==> config.mk <==
export PLATFORM = ihp-sg13g2
export DESIGN_NAME = lich_the_ky
export DESIGN_NICKNAME = d
export VERILOG_FILES = /design/src/rtl/lich_pkg.sv /design/src/rtl/bcd_updown.sv /design/src/rtl/lich_the_ky.sv
export SDC_FILE = /design/constraint.sdc
export NUM_CORES = 1
export LEC_CHECK = 0
export BUFFER_PORTS_ARGS = -buffer_cell sg13g2_buf_2
export CAP_MARGIN = 0
export CORE_ASPECT_RATIO = 1.25
export CORE_MARGIN = 20
export CORE_UTILIZATION = 65
export CTS_BUF_LIST = sg13g2_buf_16
export DETAILED_ROUTE_END_ITERATION = 10
export GPL_TIMING_DRIVEN = 0
export HOLD_SLACK_MARGIN = 0.02
export PLACE_DENSITY = 0.88
export SKIP_LAST_GASP = 1
export SYNTH_ARGS = -nofsm -noshare
export SYNTH_HDL_FRONTEND = slang
export SYNTH_SLANG_ARGS = --single-unit
==> constraint.sdc <==
create_clock -name clk_1Hz -period 6.03 [get_ports clk_1Hz]
set_input_delay 1.206 -clock clk_1Hz [delete_from_list [all_inputs] [get_ports clk_1Hz]]
set_output_delay 1.206 -clock clk_1Hz [all_outputs]
set_load 0.02 [all_outputs]
==> src/rtl/lich_pkg.sv <==
// Shared constants and calendar helpers for the BCD date counter.
// Mode codes, BCD literals, divisibility-by-4 on BCD digits, and days-in-month.
package lich_pkg;

    localparam logic [2:0] MODE_SET_DAY   = 3'd3;
    localparam logic [2:0] MODE_SET_MONTH = 3'd4;
    localparam logic [2:0] MODE_SET_YEAR  = 3'd5;

    localparam logic [7:0] BCD_59 = 8'h59;
    localparam logic [7:0] BCD_23 = 8'h23;
    localparam logic [7:0] BCD_12 = 8'h12;
    localparam logic [7:0] BCD_01 = 8'h01;

    // A two-digit BCD value is a multiple of 4 when (even tens, units 0/4/8) or (odd tens, units 2/6).
    function automatic logic div4_bcd(input logic [7:0] v);
        logic [3:0] u;
        u = v[3:0];
        if (!v[4])
            return (u == 4'd0) || (u == 4'd4) || (u == 4'd8);
        return (u == 4'd2) || (u == 4'd6);
    endfunction

    function automatic logic [7:0] days_in_month(input logic [7:0] m, input logic leap);
        case (m)
            8'h02:                      return leap ? 8'h29 : 8'h28;
            8'h04, 8'h06, 8'h09, 8'h11: return 8'h30;
            default:                    return 8'h31;
        endcase
    endfunction

endpackage

==> src/rtl/bcd_updown.sv <==
// Multi-digit BCD +1 / -1, wrapping 9..9 <-> 0..0; used for day, month and year.
module bcd_updown #(
    parameter int DIGITS = 2
) (
    input  logic [4*DIGITS-1:0] val,
    input  logic                up,
    output logic [4*DIGITS-1:0] res
);

    always_comb begin
        logic       carry;
        logic [3:0] d;
        res   = val;
        carry = 1'b1;
        for (int i = 0; i < DIGITS; i++) begin
            d = val[4*i +: 4];
            if (carry) begin
                if (up) begin
                    carry = (d == 4'd9);
                    res[4*i +: 4] = carry ? 4'd0 : d + 4'd1;
                end else begin
                    carry = (d == 4'd0);
                    res[4*i +: 4] = carry ? 4'd9 : d - 4'd1;
                end
            end
        end
    end

endmodule

==> src/rtl/lich_the_ky.sv <==
// BCD calendar: advances the date at 23:59:59 in run mode, and lets the user
// step day/month/year in set modes with wrap and end-of-month clamping.
module lich_the_ky
    import lich_pkg::*;
#(
    parameter int          YEAR_DIGITS = 4,
    parameter logic [15:0] YEAR_MIN    = 16'h2000,
    parameter logic [15:0] YEAR_MAX    = 16'h2099,
    parameter logic [15:0] RST_DATE    = {8'h01, 8'h01},
    localparam int         YW          = 4 * YEAR_DIGITS
) (
    input  logic          clk_1Hz,
    input  logic          rst_n,
    input  logic          btn_up,
    input  logic          btn_down,
    input  logic [2:0]    mode,
    input  logic [7:0]    giay,
    input  logic [7:0]    phut,
    input  logic [7:0]    gio,
    output logic [7:0]    ngay,
    output logic [7:0]    thang,
    output logic [YW-1:0] nam,
    output logic          nhuan,
    output logic          sang_nam
);

    localparam logic [YW-1:0] Y_MIN = YEAR_MIN[YW-1:0];
    localparam logic [YW-1:0] Y_MAX = YEAR_MAX[YW-1:0];

    // Four-digit: a "00" low pair means a century year, leap only if the century pair is a multiple of 4.
    function automatic logic is_leap(input logic [YW-1:0] y);
        logic [15:0] y16;
        y16 = 16'(y);
        if (YEAR_DIGITS == 2)
            return div4_bcd(y16[7:0]);
        if (y16[7:0] == 8'h00)
            return div4_bcd(y16[15:8]);
        return div4_bcd(y16[7:0]);
    endfunction

    logic          set_mode, press, step_up, tick;
    logic [7:0]    ngay_step, thang_step;
    logic [YW-1:0] nam_step;
    logic [7:0]    ngay_n, thang_n, dim_cur, dim_new;
    logic [YW-1:0] nam_n;
    logic          sang_nam_n;

    assign set_mode = (mode == MODE_SET_DAY) || (mode == MODE_SET_MONTH) || (mode == MODE_SET_YEAR);
    assign press    = !btn_up || !btn_down;
    assign step_up  = !set_mode || !btn_up;
    assign tick     = !set_mode && (giay == BCD_59) && (phut == BCD_59) && (gio == BCD_23);
    assign nhuan    = is_leap(nam);

    bcd_updown #(.DIGITS(2))           u_day   (.val(ngay),  .up(step_up), .res(ngay_step));
    bcd_updown #(.DIGITS(2))           u_month (.val(thang), .up(step_up), .res(thang_step));
    bcd_updown #(.DIGITS(YEAR_DIGITS)) u_year  (.val(nam),   .up(step_up), .res(nam_step));

    always_comb begin
        ngay_n     = ngay;
        thang_n    = thang;
        nam_n      = nam;
        sang_nam_n = 1'b0;
        dim_cur    = days_in_month(thang, nhuan);
        dim_new    = dim_cur;
        if (tick) begin
            if (ngay < dim_cur) begin
                ngay_n = ngay_step;
            end else begin
                ngay_n = BCD_01;
                if (thang < BCD_12) begin
                    thang_n = thang_step;
                end else begin
                    thang_n    = BCD_01;
                    nam_n      = (nam == Y_MAX) ? Y_MIN : nam_step;
                    sang_nam_n = 1'b1;
                end
            end
        end else if (set_mode && press) begin
            unique case (mode)
                MODE_SET_DAY:
                    if (step_up) ngay_n = (ngay >= dim_cur) ? BCD_01 : ngay_step;
                    else         ngay_n = (ngay <= BCD_01) ? dim_cur : ngay_step;
                MODE_SET_MONTH:
                    if (step_up) thang_n = (thang >= BCD_12) ? BCD_01 : thang_step;
                    else         thang_n = (thang <= BCD_01) ? BCD_12 : thang_step;
                MODE_SET_YEAR:
                    if (step_up) nam_n = (nam >= Y_MAX) ? Y_MIN : nam_step;
                    else         nam_n = (nam <= Y_MIN) ? Y_MAX : nam_step;
                default: ;
            endcase
            // A month or year change may shorten the month under the current day.
            dim_new = days_in_month(thang_n, is_leap(nam_n));
            if (ngay_n > dim_new)
                ngay_n = dim_new;
        end
    end

    always_ff @(posedge clk_1Hz or negedge rst_n) begin
        if (!rst_n) begin
            ngay     <= RST_DATE[15:8];
            thang    <= RST_DATE[7:0];
            nam      <= Y_MIN;
            sang_nam <= 1'b0;
        end else begin
            ngay     <= ngay_n;
            thang    <= thang_n;
            nam      <= nam_n;
            sang_nam <= sang_nam_n;
        end
    end

endmodule

== Word level (Yosys, flattened, before mapping) ==
Cells that the tools add are included.
Widths: inputs -> output; s select.

* Register bits: 33
* Input port bits: 31

* Add/sub/neg operators: 16
* Magnitude comparators: 9
* Eq/ne operators: 43
* Muxes and demuxes: 106
* Reduce and logical (&&, ||, !) cells: 42

{| class="wikitable"
|+ Operators by type and width
! kind !! number
|-
| $mux 16 || 11
|-
| $mux 8 || 22
|-
| $mux 4 || 29
|-
| $eq 4x4->1 const B || 12
|-
| $mux 1 || 42
|-
| $logic_not 4->1 || 10
|-
| $add 4x1->4 const B || 8
|-
| $eq 4x3->1 const B || 8
|-
| $eq 8x3->1 const B || 4
|-
| $sub 4x1->4 const B || 8
|-
| $pmux 5 s2 || 2
|-
| $eq 16x14->1 const B || 1
|-
| $eq 4x2->1 const B || 4
|-
| $eq 8x2->1 const B || 2
|-
| $eq 8x4->1 const B || 2
|-
| $eq 8x5->1 const B || 2
|-
| $eq 8x7->1 const B || 2
|-
| $ge 16x14->1 const B || 1
|-
| $le 16x14->1 const B || 1
|-
| $le 8x1->1 const B || 2
|-
| $logic_not 8->1 || 2
|-
| $logic_or 1x1->1 || 16
|-
| $eq 8x6->1 const B || 1
|-
| $ge 8x5->1 const B || 1
|-
| other kinds (14) || 23
|}

== Depth between registers and ports, before layout ==
Gate-level depths: netlist (run 1).

* Word-level depth: 33
* Gate-level depth with buffers: 16

== By module ==
Synthesis (run 1) repeated with hierarchy kept, for this count alone.

* Cell total of the unflattened synthesis: 652
* Area, all modules: 7782.2 µm²

{| class="wikitable"
|+ Modules (own cells, without submodules)
! module !! times used !! cells an instance !! area each (µm²) !! seq. area each (µm²)
|-
| lich_the_ky || 1 || 414 || 5282.2 || 1616.6
|-
| bcd_updown (u_year) || 1 || 134 || 1331.5 || 0.0
|-
| bcd_updown (u_day ...) || 2 || 52 || 584.2 || 0.0
|}

== Worst setup path after synthesis (run 1) ==
Ideal clock, no wire load.

* Path kind: in2reg
* Start: input port mode[0]
* End: register ngay[3]
* Library setup time: 0.127 ns
* Arrival time: 2.970 ns
* Data required time: 5.903 ns
* Setup slack: 2.933 ns
* Stages: 15
* Buffers on the path: 4
* Cell sequence: buf_8 nand3b_1 buf_4 a21o_1 buf_4 buf_4 o21ai_1 a221oi_1 and3_1 and3_2 a221oi_1 or4_1 a21o_1 a221oi_1 a22oi_1

* Cells in the longest elaborated chain, start to end: 31

{| class="wikitable"
|+ RTL lines
! element !! line !! text
|-
| start, declared || lich_the_ky.sv:16 || <nowiki>input logic [2:0] mode,</nowiki>
|-
| $eq 3x2->1 or $eq 3x3->1 (tied branches) || lich_the_ky.sv:48, lich_the_ky.sv:79 ||
|-
| $logic_or 1x1->1 (2 in a row) || lich_the_ky.sv:48 || <nowiki>assign set_mode = (mode == MODE_SET_DAY) || (mode == MODE_SET_MONTH) || (mode == MODE_SET_YEAR);</nowiki>
|-
| $logic_not 1->1 || lich_the_ky.sv:50, lich_the_ky.sv:51 ||
|-
| $logic_or 1x1->1 || lich_the_ky.sv:50 || <nowiki>assign step_up = !set_mode || !btn_up;</nowiki>
|-
| $mux 1 || bcd_updown.sv:18 || <nowiki>if (up) begin</nowiki>
|-
| $mux 1 (2 in a row) || bcd_updown.sv:17 || <nowiki>if (carry) begin</nowiki>
|-
| $mux 4 || bcd_updown.sv:17 ||
|-
| $mux 16, on equally long branches || lich_the_ky.sv:88, lich_the_ky.sv:87 ||
|-
| (+13 left out) || n/a ||
|-
| $mux 1 || lich_pkg.sv:25 || <nowiki>8'h02: return leap ? 8'h29 : 8'h28;</nowiki>
|-
| $pmux 5 s2 || lich_pkg.sv:24 || <nowiki>case (m)</nowiki>
|-
| $mux 8 || lich_the_ky.sv:78 || <nowiki>end else if (set_mode && press) begin</nowiki>
|-
| $mux 8 || lich_the_ky.sv:65 || <nowiki>if (tick) begin</nowiki>
|-
| $gt 8x8->1 || lich_the_ky.sv:93 || <nowiki>if (ngay_n > dim_new)</nowiki>
|-
| $mux 8 || lich_the_ky.sv:93 ||
|-
| $mux 8 || lich_the_ky.sv:78 ||
|-
| $mux 8 || lich_the_ky.sv:65 ||
|-
| end signal, assigned || lich_the_ky.sv:100 || <nowiki>ngay <= RST_DATE[15:8];</nowiki>
|-
| end signal, assigned || lich_the_ky.sv:105 || <nowiki>ngay <= ngay_n;</nowiki>
|-
| end, declared || lich_the_ky.sv:20 || <nowiki>output logic [7:0] ngay,</nowiki>
|}

Parallel ways exist; a longest one is shown, timed or not. The select of a mux whose other input is x is not followed.
A chain may end at the register's enable or synchronous reset.

== Worst setup path after layout (run 1) ==
* Start: input port mode[1]
* End: register ngay[3]

The elaborated chain is that of the path after synthesis.

==> metrics.txt, run 1 <==
Comb power frac=0.473; H-tree level count=3; post-detail-place hpwl=between 15 and 20 mm; status=complete, no violations; worst path bufs/invs=6; RSZ-0062 raised after global routing=no; Clock Sinks=31; Max-Cap Viols=0; R2R Path End=nam[15]; tapcell count=0; Worst Tran Pin Value=0.367 ns; CP most frequent cell=buf_2; crit start category=input pin; Total GRT Usage=0.139; 1st-pass router iterations=5; most frequent cells in the layout=105 x buf_1, 96 x o21ai_1, 76 x buf_2, 62 x nor2_1, 58 x nand2_1; Rows=31; CTS tree=built; via count=between 6k and 7k; area delta synth->final=17.3%; Setup Skew=roughly 0.0062 ns; vias in the first global route=5428; # nets final=~850; total routed wirelength=23.2 mm; register share of total power=0.283; Clk Tree Root Cell=buf_16; Max IR drop VDD=between 2 and 3 mV; height of the chip=about 160 um; first-pass GRT wire length=roughly 36 mm; worst skew pair latency=about 0.16 ns; crit path time final=3.73 ns; Clk pwr share=0.245; cell accounting for the most synthesized area=dfrbpq_1; antenna violations before repair=0; gr ovfl total=0; Internal Power=approximately 750 uW; mapped cell area=around 8000 um2; Seq/Total Area, Yosys=0.193; crit-path max FO=8; Fmax achieved=268 MHz; Post-DRT Antenna Nets=0; layout cell share with drive strength beyond 1=0.123; fin crit share=0.618; IO Count=between 60 and 70; postcts setup bufs=0; max-fanout violation count=0; Worst path slowest cell=nand4_1; Distinct cells, synth=35; reg2reg setup slack=3.27 ns; Seq cells post-synth=31; Crit. End Element=flop; starting density of the core=0.686; yosys warns=1; Die ar.=approximately 23000 um2; top cells by area, synth=dfrbpq_1 19%, o21ai_1 11%, a21oi_1 6.0%; Leak Pwr=0.198 uW; I/O Buffers=60; max-slew violation count=0; initial DRC count=932; core area=around 11000 um2; RR Startpoint=nam[7]; Mapped Cells=693; Fin. Hold Viols=0; setup TNS=0 ns; DP Worst Slack=approximately 2.3 ns; post_cts resized=0; switch share=0.379; largest net degree at the start of global routing=9; total CTS buffers=9; Slew HR=0.854; WL per Instance=between 20 and 30 um; slack of the critical path=between 2 and 2.5 ns; Chip Width=between 100 and 150 um; Residual DRC=0; Hold Path End=thang[7]; commonest non-fill, non-tap cell in the layout=buf_1; power density cells=131 nW/um2; hold depth=2; Most used DFF post-synth=dfrbpq_1; Sw Pwr=between 400 and 500 uW; hold path start=thang[7]; Hold WC Path Type=flop to flop; Top delay family on crit path=compound AO/OA/AOI/OAI gates; CTS max path bufs=2; Hold Buf Count CTS=0; critical path data arrival time=roughly 3.8 ns; final setup vio count=0; Synth top area share=0.193; Critical Path RT=6.07 ns; Via density=between 7 and 8; CP Class=input pin to flop; GP Congestion=between 0.5 and 0.6; Worst R2R Path Depth=15; crit path cell chain=buf_2 -> nand2b_1 -> buf_2 -> a21oi_2 -> buf_2 -> buf_1 -> buf_2 -> buf_1 -> nor2_1 -> xnor2_1 -> a221oi_1 -> a21oi_1 -> nor3_1 -> nand4_1 -> a21o_1 -> a221oi_1 -> a22oi_1; Clock Pin Slew Worst Setup and Hold Paths=0.02 ns; Ant. Diodes=0; max incr delay on CP=0.31 ns; Avg Inst Size Synth=~11 um2
-- worst min-delay path: cells and delay by family (launching register included) --
family / cells / cell delay [ns]
buffers and inverters: 1 / 0.08
flip-flops: 1 / 0.17
AND/OR/NAND/NOR: 1 / 0.07
-- cell usage after synthesis (9+ instances only) --
library cell / count
inv_1: 34
nor2_1: 62
or2_1: 12
nor2b_1: 15
nor4_1: 17
a21o_1: 17
a21oi_1: 52
and2_1: 20
dfrbpq_1: 31
buf_1: 50
mux2_1: 18
nand3_1: 23
nor3_1: 28
xnor2_1: 10
a22oi_1: 26
nand2b_1: 15
nand4_1: 13
nand2_1: 58
and3_1: 9
o21ai_1: 96
a221oi_1: 24
buf_2: 16
or3_1: 10
-- kinds of logic (layout without fill, tap and decap cells) --
family,Yosys count,count (layout),synth area share
simple gates,305,305,0.356
compound gates,218,218,0.283
buf+inv,109,234,0.105
flops,31,31,0.193
mux,18,18,0.0415
xor+xnor,11,11,0.0203
other cells,1,2,0.000922
-- sequential cells by signal (all words and copies together) (netlist names) --
signal    cells
nam          16
ngay          6
sang_nam      1
thang         8
-- worst max path at each step --
stage | start | end | slack (ns) | cells after the start
global route | mode[2] | ngay[3] | 2.18 | 17
CTS | mode[1] | ngay[3] | 2.45 | 17
global placement | mode[1] | ngay[3] | 2.52 | 16
floorplan | mode[0] | ngay[3] | 2.93 | 15
finish | mode[1] | ngay[3] | 2.30 | 17
detailed placement | mode[1] | ngay[3] | 2.29 | 17
-- final cells by class --
type	count	area, um2
flip-flops and latches	31	1520
clock buffers	9	408
plain buffers	74	633
tie cells	2	14.5
clock inverters	1	5.44
inverters	35	192
repair buffers	115	943
fillers	515	2230
multi-input cells	552	5520
-- layer usage --
layer	vias up	wire length [um]	global-route usage
Metal4	28	3380	0.0130
Metal5	-	196	0
Metal2	2686	9630	0.357
Metal3	619	10000	0.207
Metal1	2751	-	-
-- through the flow --
step	utilization	instances	area (um2)	power, uW	hold WS, ns
2_1_floorplan	-	694	7880	721	0.365
5_1_grt	0.805	819	9240	1270	0.375
3_3_place_gp	0.735	754	8430	845	0.343
6_report	0.805	819	9240	1210	0.354
4_1_cts	0.805	819	9240	1190	0.357
3_5_place_dp	0.769	809	8830	891	0.337
-- power groups by stage --
stage	clock (uW)	sequential (uW)	combinational (uW)
2_1_floorplan	0	360	361
3_3_place_gp	0	342	502
3_5_place_dp	0	345	547
4_1_cts	298	342	554
5_1_grt	307	346	615
6_report	296	342	572
(Power assumes the default switching activity.)
==> inputs of run 2 (changes only) <==
--- a/config.mk
+++ b/config.mk
@@ -5,16 +5,17 @@
 export SDC_FILE = /design/constraint.sdc
 export NUM_CORES = 1
 export LEC_CHECK = 0
+export ABC_AREA = 1
 export BUFFER_PORTS_ARGS = -buffer_cell sg13g2_buf_2
 export CAP_MARGIN = 0
 export CORE_ASPECT_RATIO = 1.25
 export CORE_MARGIN = 20
-export CORE_UTILIZATION = 65
+export CORE_UTILIZATION = 54
 export CTS_BUF_LIST = sg13g2_buf_16
 export DETAILED_ROUTE_END_ITERATION = 10
 export GPL_TIMING_DRIVEN = 0
 export HOLD_SLACK_MARGIN = 0.02
-export PLACE_DENSITY = 0.88
+export PLACE_DENSITY = 0.79
 export SKIP_LAST_GASP = 1
 export SYNTH_ARGS = -nofsm -noshare
 export SYNTH_HDL_FRONTEND = slang
==> constraint.sdc (replaced) <==
create_clock -name clk_1Hz -period 3.3 [get_ports clk_1Hz]
set_input_delay 0.66 -clock clk_1Hz [delete_from_list [all_inputs] [get_ports clk_1Hz]]
set_output_delay 0.66 -clock clk_1Hz [all_outputs]
set_load 0.02 [all_outputs]
==> run 2 against run 1 <==
Sequential cell count stayed put; non-clock buffer count is 75 lower; via count is 20% lower; final area is 14% lower; highest routed layer unchanged.
==> metrics.txt, run 2 <==
largest registers=nam x16, thang x8, ngay x6; first-pass GRT wire length=27.7 mm (-23%); total routed wirelength=17.9 mm (-23%); Most used DFF post-synth=dfrbpq_1; IO Count=65 (unchanged); Clk Tree Root Cell=buf_16; WL per Instance=23.7 um (-16%); setup TNS=0 ns (unchanged); Rows=32 (+3.2%); max incr delay on CP=0.15 ns (-0.16 ns); CTS max path bufs=2 (unchanged); post-detail-place hpwl=14.0 mm (-23%); 1st-pass router iterations=4 (-1); core area=12100 um2 (+5.2%); Synth top area share=0.224 (+0.0307); Worst path slowest cell=buf_2; Fin. Hold Viols=0 (unchanged); cell accounting for the most synthesized area=dfrbpq_1; Post-Place Cells=742 (-8.3%); Clock Sinks=31 (unchanged); CTS tree=built; total CTS buffers=9 (unchanged); GRT Metal2 Usage=0.280 (-0.0769); Clock Pin Slew Worst Setup and Hold Paths=0.02 ns (about the same); Chip Width=140 um (+1.4%); critical path data arrival time=3.13 ns (-0.63 ns); vias in the first global route=4409 (-19%); Sw Pwr=824 uW (+80%); Die ar.=23200 um2 (+2.8%); switch share=0.375 (-0.00432); area delta synth->final=17.1%; final setup vio count=0 (unchanged); Layout fillers=685 (+33%); Setup Skew=0.00353 ns (-0.00264 ns); Comb power frac=0.433 (-0.040); max-fanout violation count=0 (unchanged); fin crit share=0.935; H-tree level count=3 (unchanged); Residual DRC=0 (unchanged); mapped cell area=6790 um2 (-14%); power density cells=276 nW/um2 (+110%); most frequent cells in the layout=157 x nand2_1, 84 x inv_1, 71 x buf_2, 68 x nor2_1, 51 x o21ai_1; reg2reg setup slack=0.88 ns (-2.39 ns); Fmax achieved=324 MHz; Crit. End Element=flop; Slew HR=0.870 (+0.0161); Max IR drop VDD=3.30 mV (+19%); max reg flops=16 (unchanged); Max-Cap Viols=0 (unchanged); Internal Power=1370 uW (+83%); Cell Count, Final, Fillers Out=754 (-7.9%); I/O Buffers=61 (+1.7%); layout cell share with drive strength beyond 1=0.164 (+0.0411); Ant. Diodes=0 (unchanged); initial DRC count=454 (-51%); Metal3 Use GR=0.163 (-0.0445); RSZ-0062 raised after global routing=no; starting density of the core=0.563 (-0.124); status=complete, no violations; Hold WC Path Type=flop to flop; tapcell count=0 (unchanged); Leak Pwr=0.295 uW (+49%); total power draw=2200 uW (+82%); crit path time final=3.09 ns; CP Class=input pin to flop; yosys warns=1 (unchanged); Worst Tran Pin Value=0.326 ns (-0.0404 ns); # nets final=786 (-7.6%); crit-path max FO=8 (unchanged); gr ovfl total=0 (unchanged); antenna violations before repair=0 (unchanged); top cells by area, synth=dfrbpq_1 22%, nand2_1 17%, nor2_1 7.3%; Post-DRT Antenna Nets=0 (unchanged); Total GRT Usage=0.107 (-0.0317); Min Hold Slack=0.328 ns (-0.0264 ns); crit start category=input pin; Top reg by flops=nam; hold depth=2 (unchanged); commonest cells in the netlist=157 x nand2_1, 83 x inv_1, 68 x nor2_1; height of the chip=165 um (+1.4%); Distinct cells, synth=33 (-5.7%); slack of the critical path=0.215 ns (-2.09 ns); Top Usage Layer GRT=Metal2; Clk pwr share=0.247 (+0.002); via count=4858 (-20%); register share of total power=0.319 (+0.036); Mapped Cells=657 (-5.2%); DP Worst Slack=-0.343 ns (-2.64 ns); Worst R2R Path Depth=18 (+3); GP Congestion=0.591 (-1.1%); Via density=6.44 (-13%); Seq/Total Area, Yosys=0.224 (+0.0307); Metal4 Usage GRT=0.00165 (-0.0113); commonest non-fill, non-tap cell in the layout=nand2_1; Critical Path RT=3.34 ns (-2.73 ns); Avg Inst Size Synth=10.3 um2 (-9.0%); Seq cells post-synth=31 (unchanged); worst skew pair latency=0.16 ns (about the same); largest net degree at the start of global routing=9 (unchanged); most common cell in the netlist=nand2_1; max-slew violation count=0 (unchanged)
## run 2: critical path, delay by kind of cell
kind            cells  cell delay, ns
compound gates      2            0.15
buf+inv            10            1.09
simple gates       16            1.24
## run 2: cell type report
cell class | count | area [um2] | area share
plain buffers | 28 | 276 | 0.0347
inverters | 88 | 499 | 0.0627
repair buffers | 86 | 742 | 0.0933
tie cells | 2 | 14.5 | 0.00182
clock buffers | 9 | 408 | 0.0513
flip-flops and latches | 31 | 1520 | 0.191
clock inverters | 1 | 5.44 | 0.000684
multi-input cells | 509 | 4490 | 0.565
## run 2: path summary, 6_finish.rpt
check                          from        to
setup reg to reg           thang[5]    nam[4]
hold reg to reg             ngay[0]   ngay[0]
hold / removal              ngay[0]   ngay[0]
min in group asynchronous     rst_n   ngay[5]
max in group asynchronous     rst_n  sang_nam
setup / recovery            mode[2]   ngay[4]
## run 2: what timing repair did
item / CTS / global route
setup endpoints to repair: 5 / 5
gates resized for setup: 2 / 2
pin swaps: 0 / 1
setup buffers: 0 / 2
hold buffers: 0 / 0
## run 2: cell families (layout without fill, tap and decap cells)
family,Yosys count,count (layout),share of synthesized area
buffers and inverters,116,212,0.114
xor gates and xnor gates,15,15,0.0320
DFF,31,31,0.224
AOI/OAI and AO/OA,134,134,0.192
other,1,2,0.00107
and+or+nand+nor,360,360,0.438
## run 2: through the flow
step,util,instance area (um2)
after global routing,0.659,7960
after floorplan,-,6800
after detailed placement,0.623,7520
after global placement,0.609,7360
after CTS,0.657,7940
final,0.659,7960
## run 2: power by group through the flow
stage,clock network (uW),logic (uW),registers (uW)
after floorplan,0,624,744
after global placement,0,893,700
after detailed placement,0,922,705
after CTS,548,937,702
after global routing,567,1050,713
final,544,952,702
## run 2: per-layer routing
layer | part of all wire | vias to the layer above | wire [um]
Metal5 | 0.0052 | - | 93
Metal4 | 0.096 | 11 | 1720
Metal3 | 0.43 | 302 | 7730
Metal2 | 0.47 | 2181 | 8320
Metal1 | - | 2364 | -
==> inputs of run 3 (changes only) <==
--- a/config.mk
+++ b/config.mk
@@ -6,16 +6,18 @@
 export NUM_CORES = 1
 export LEC_CHECK = 0
 export ABC_AREA = 1
-export BUFFER_PORTS_ARGS = -buffer_cell sg13g2_buf_2
 export CAP_MARGIN = 0
+export CELL_PAD_IN_SITES_DETAIL_PLACEMENT = 0
+export CELL_PAD_IN_SITES_GLOBAL_PLACEMENT = 2
 export CORE_ASPECT_RATIO = 1.25
 export CORE_MARGIN = 20
-export CORE_UTILIZATION = 54
+export CORE_UTILIZATION = 33
 export CTS_BUF_LIST = sg13g2_buf_16
 export DETAILED_ROUTE_END_ITERATION = 10
+export DONT_BUFFER_PORTS = 1
 export GPL_TIMING_DRIVEN = 0
 export HOLD_SLACK_MARGIN = 0.02
-export PLACE_DENSITY = 0.79
+export PLACE_DENSITY_LB_ADDON = 0.1
 export SKIP_LAST_GASP = 1
 export SYNTH_ARGS = -nofsm -noshare
 export SYNTH_HDL_FRONTEND = slang
==> run 3 against run 2 <==
Critical path depth fell by 1; register-to-register slack worse by 0.22 ns; die area increased by 45%; setup slack improved by 0.015 ns; worst hold slack got worse by 0.0096 ns; sequential share of layout area is 1.5 points higher; non-clock buffer count decreased by 65; maximum frequency is 0.49% higher; total power fell by 3.1%; final cell count is 8.6% lower; clock-buffer cell count did not move; core utilization decreased by 29 points; critical path type unchanged; critical endpoint unchanged; highest routed layer is now Metal4.
==> metrics.txt, run 3 (synthesized netlist as in run 2, its figures left out) <==
RR Startpoint=thang[5]; Max-Cap Viols=0 (unchanged); H-tree level count=3 (unchanged); height of the chip=200 um (+21%); Worst Tran Pin Value=0.339 ns (+0.0129 ns); Min Hold Slack=0.318 ns (-0.00964 ns); total routed wirelength=19.7 mm (+10%); area delta synth->final=8.54%; IO Count=65 (unchanged); max reg flops=16 (unchanged); reg2reg setup slack=0.66 ns (-0.22 ns); WL per Instance=28.6 um (+21%); switch share=0.382 (+0.00742); commonest non-fill, non-tap cell in the layout=nand2_1; status=complete, no violations; Post-DRT Antenna Nets=0 (unchanged); Top reg by flops=nam; register share of total power=0.362 (+0.043); Fin. Hold Viols=0 (unchanged); largest registers=nam x16, thang x8, ngay x6; Total GRT Usage=0.0810 (-0.0262); max incr delay on CP=0.16 ns (about the same); Worst R2R Path Depth=18 (unchanged); tapcell count=0 (unchanged); Max IR drop VDD=4.51 mV (+37%); CTS tree=built; max-fanout violation count=0 (unchanged); Chip Width=168 um (+20%); Cell Count, Final, Fillers Out=689 (-8.6%); Crit. End Element=flop; total CTS buffers=9 (unchanged); I/O Buffers=0 (-100%); Residual DRC=0 (unchanged); Clk Tree Root Cell=buf_16; layout cell share with drive strength beyond 1=0.0914 (-0.0730); core area=19900 um2 (+64%); CTS max path bufs=2 (unchanged); Setup Skew=0.00509 ns (+0.00156 ns); cell area after placement=6930 um2 (-7.8%); Clock Pin Slew Worst Setup and Hold Paths=0.02 ns (about the same); crit path time final=3.07 ns (-0.0150 ns); Hold Path End=ngay[0]; starting density of the core=0.342 (-0.221); power density cells=289 nW/um2 (+4.5%); Via density=6.46 (+0.24%); crit-path max FO=8 (unchanged); Leak Pwr=0.799 uW (+170%); final instance area=7380 um2 (-7.3%); CP Class=input pin to flop; # nets final=721 (-8.3%); Post-Place Cells=676 (-8.9%); crit start category=input pin; critical path data arrival time=3.11 ns (-0.02 ns); Hold Buf Count CTS=0 (unchanged); Sw Pwr=814 uW (-1.2%); gr ovfl total=0 (unchanged); Worst path slowest cell=buf_1; hold path start=ngay[0]; Hold WC Path Type=flop to flop; Ant. Diodes=0 (unchanged); max-slew violation count=0 (unchanged); largest net degree at the start of global routing=32 (+23); vias in the first global route=4283 (-2.9%); final setup vio count=0 (unchanged); Fmax achieved=326 MHz (+0.49%); R2R Path End=nam[3]; Critical Path RT=3.34 ns (about the same); Internal Power=1320 uW (-4.3%); Rows=41 (+28%); RSZ-0062 raised after global routing=no; initial DRC count=252 (-44%); fin crit share=0.930 (-0.00455); Clk pwr share=0.258 (+0.011); Die ar.=33700 um2 (+45%); Slew HR=0.865 (-0.00514); post-detail-place hpwl=15.7 mm (+12%); 1st-pass router iterations=4 (unchanged); most frequent cells in the layout=157 x nand2_1, 84 x inv_1, 68 x nor2_1, 51 x o21ai_1, 49 x a21oi_1; final core utilization=0.371 (-0.288); Comb power frac=0.380 (-0.053); GP Congestion=0.569 (-3.7%); via count=4450 (-8.4%); Clock Sinks=31 (unchanged); first-pass GRT wire length=30.0 mm (+8.0%); CP most frequent cell=nand2_2; setup TNS=0 ns (unchanged); hold depth=2 (unchanged); worst skew pair latency=0.17 ns (about the same); antenna violations before repair=0 (unchanged)
run 3: cell types whose count changed in the layout (fill, tap and decap cells not counted), sizes merged:
cell | previous run | this run
buf | 123 | 58
run 3: how the worst max path moves through the flow:
stage | start | end | cells after the start
6_report | mode[2] | ngay[4] | 27
5_1_grt | mode[2] | ngay[2] | 25
4_1_cts | mode[2] | ngay[2] | 25
3_5_place_dp | mode[2] | ngay[2] | 25
3_3_place_gp | mode[2] | ngay[4] | 24
2_1_floorplan | mode[2] | ngay[1] | 23
run 3: per-stage QoR:
stage	power [uW]	worst slack [ns]
2_1_floorplan	1370	0.982
3_5_place_dp	1570	-0.165
4_1_cts	2140	0.124
6_report	2130	0.230
3_3_place_gp	1570	0.549
5_1_grt	2270	0.0306
run 3: final cells by class:
| class | instances | area (um2) |
|---|---|---|
| Clock inverter | 1 | 5.44 |
| Inverter | 88 | 499 |
| Tie cell | 2 | 14.5 |
| Multi-Input combinational cell | 509 | 4490 |
| Sequential cell | 31 | 1520 |
| Buffer | 28 | 276 |
| Timing Repair Buffer | 21 | 160 |
| Fill cell | 1380 | 12500 |
| Clock buffer | 9 | 408 |
run 3: worst max-delay path: cells and delay by family:
kind            cells  cell delay (ns)
simple gates       16             1.26
buf+inv             8             0.92
compound gates      3             0.27
run 3: per-layer routing:
layer	vias to the layer above	GRT usage	wire length [um]
Metal1	2234	-	-
Metal2	2103	0.218	10800
Metal3	113	0.118	8280
Metal4	0	0.000962	611
Metal5	-	0	0
run 3: repair_timing:
item / 4_1_cts / 5_1_grt
setup buffers: 0 / 3
endpoints found under the setup margin: 1 / 5
gates resized for setup: 1 / 3
pin swaps: 0 / 1
run 3: power by group through the flow:
stage	sequential [uW]	clock (uW)	combinational (uW)
2_1_floorplan	744	0	624
3_3_place_gp	780	0	791
3_5_place_dp	781	0	794
4_1_cts	778	558	800
5_1_grt	788	575	911
6_report	770	550	809
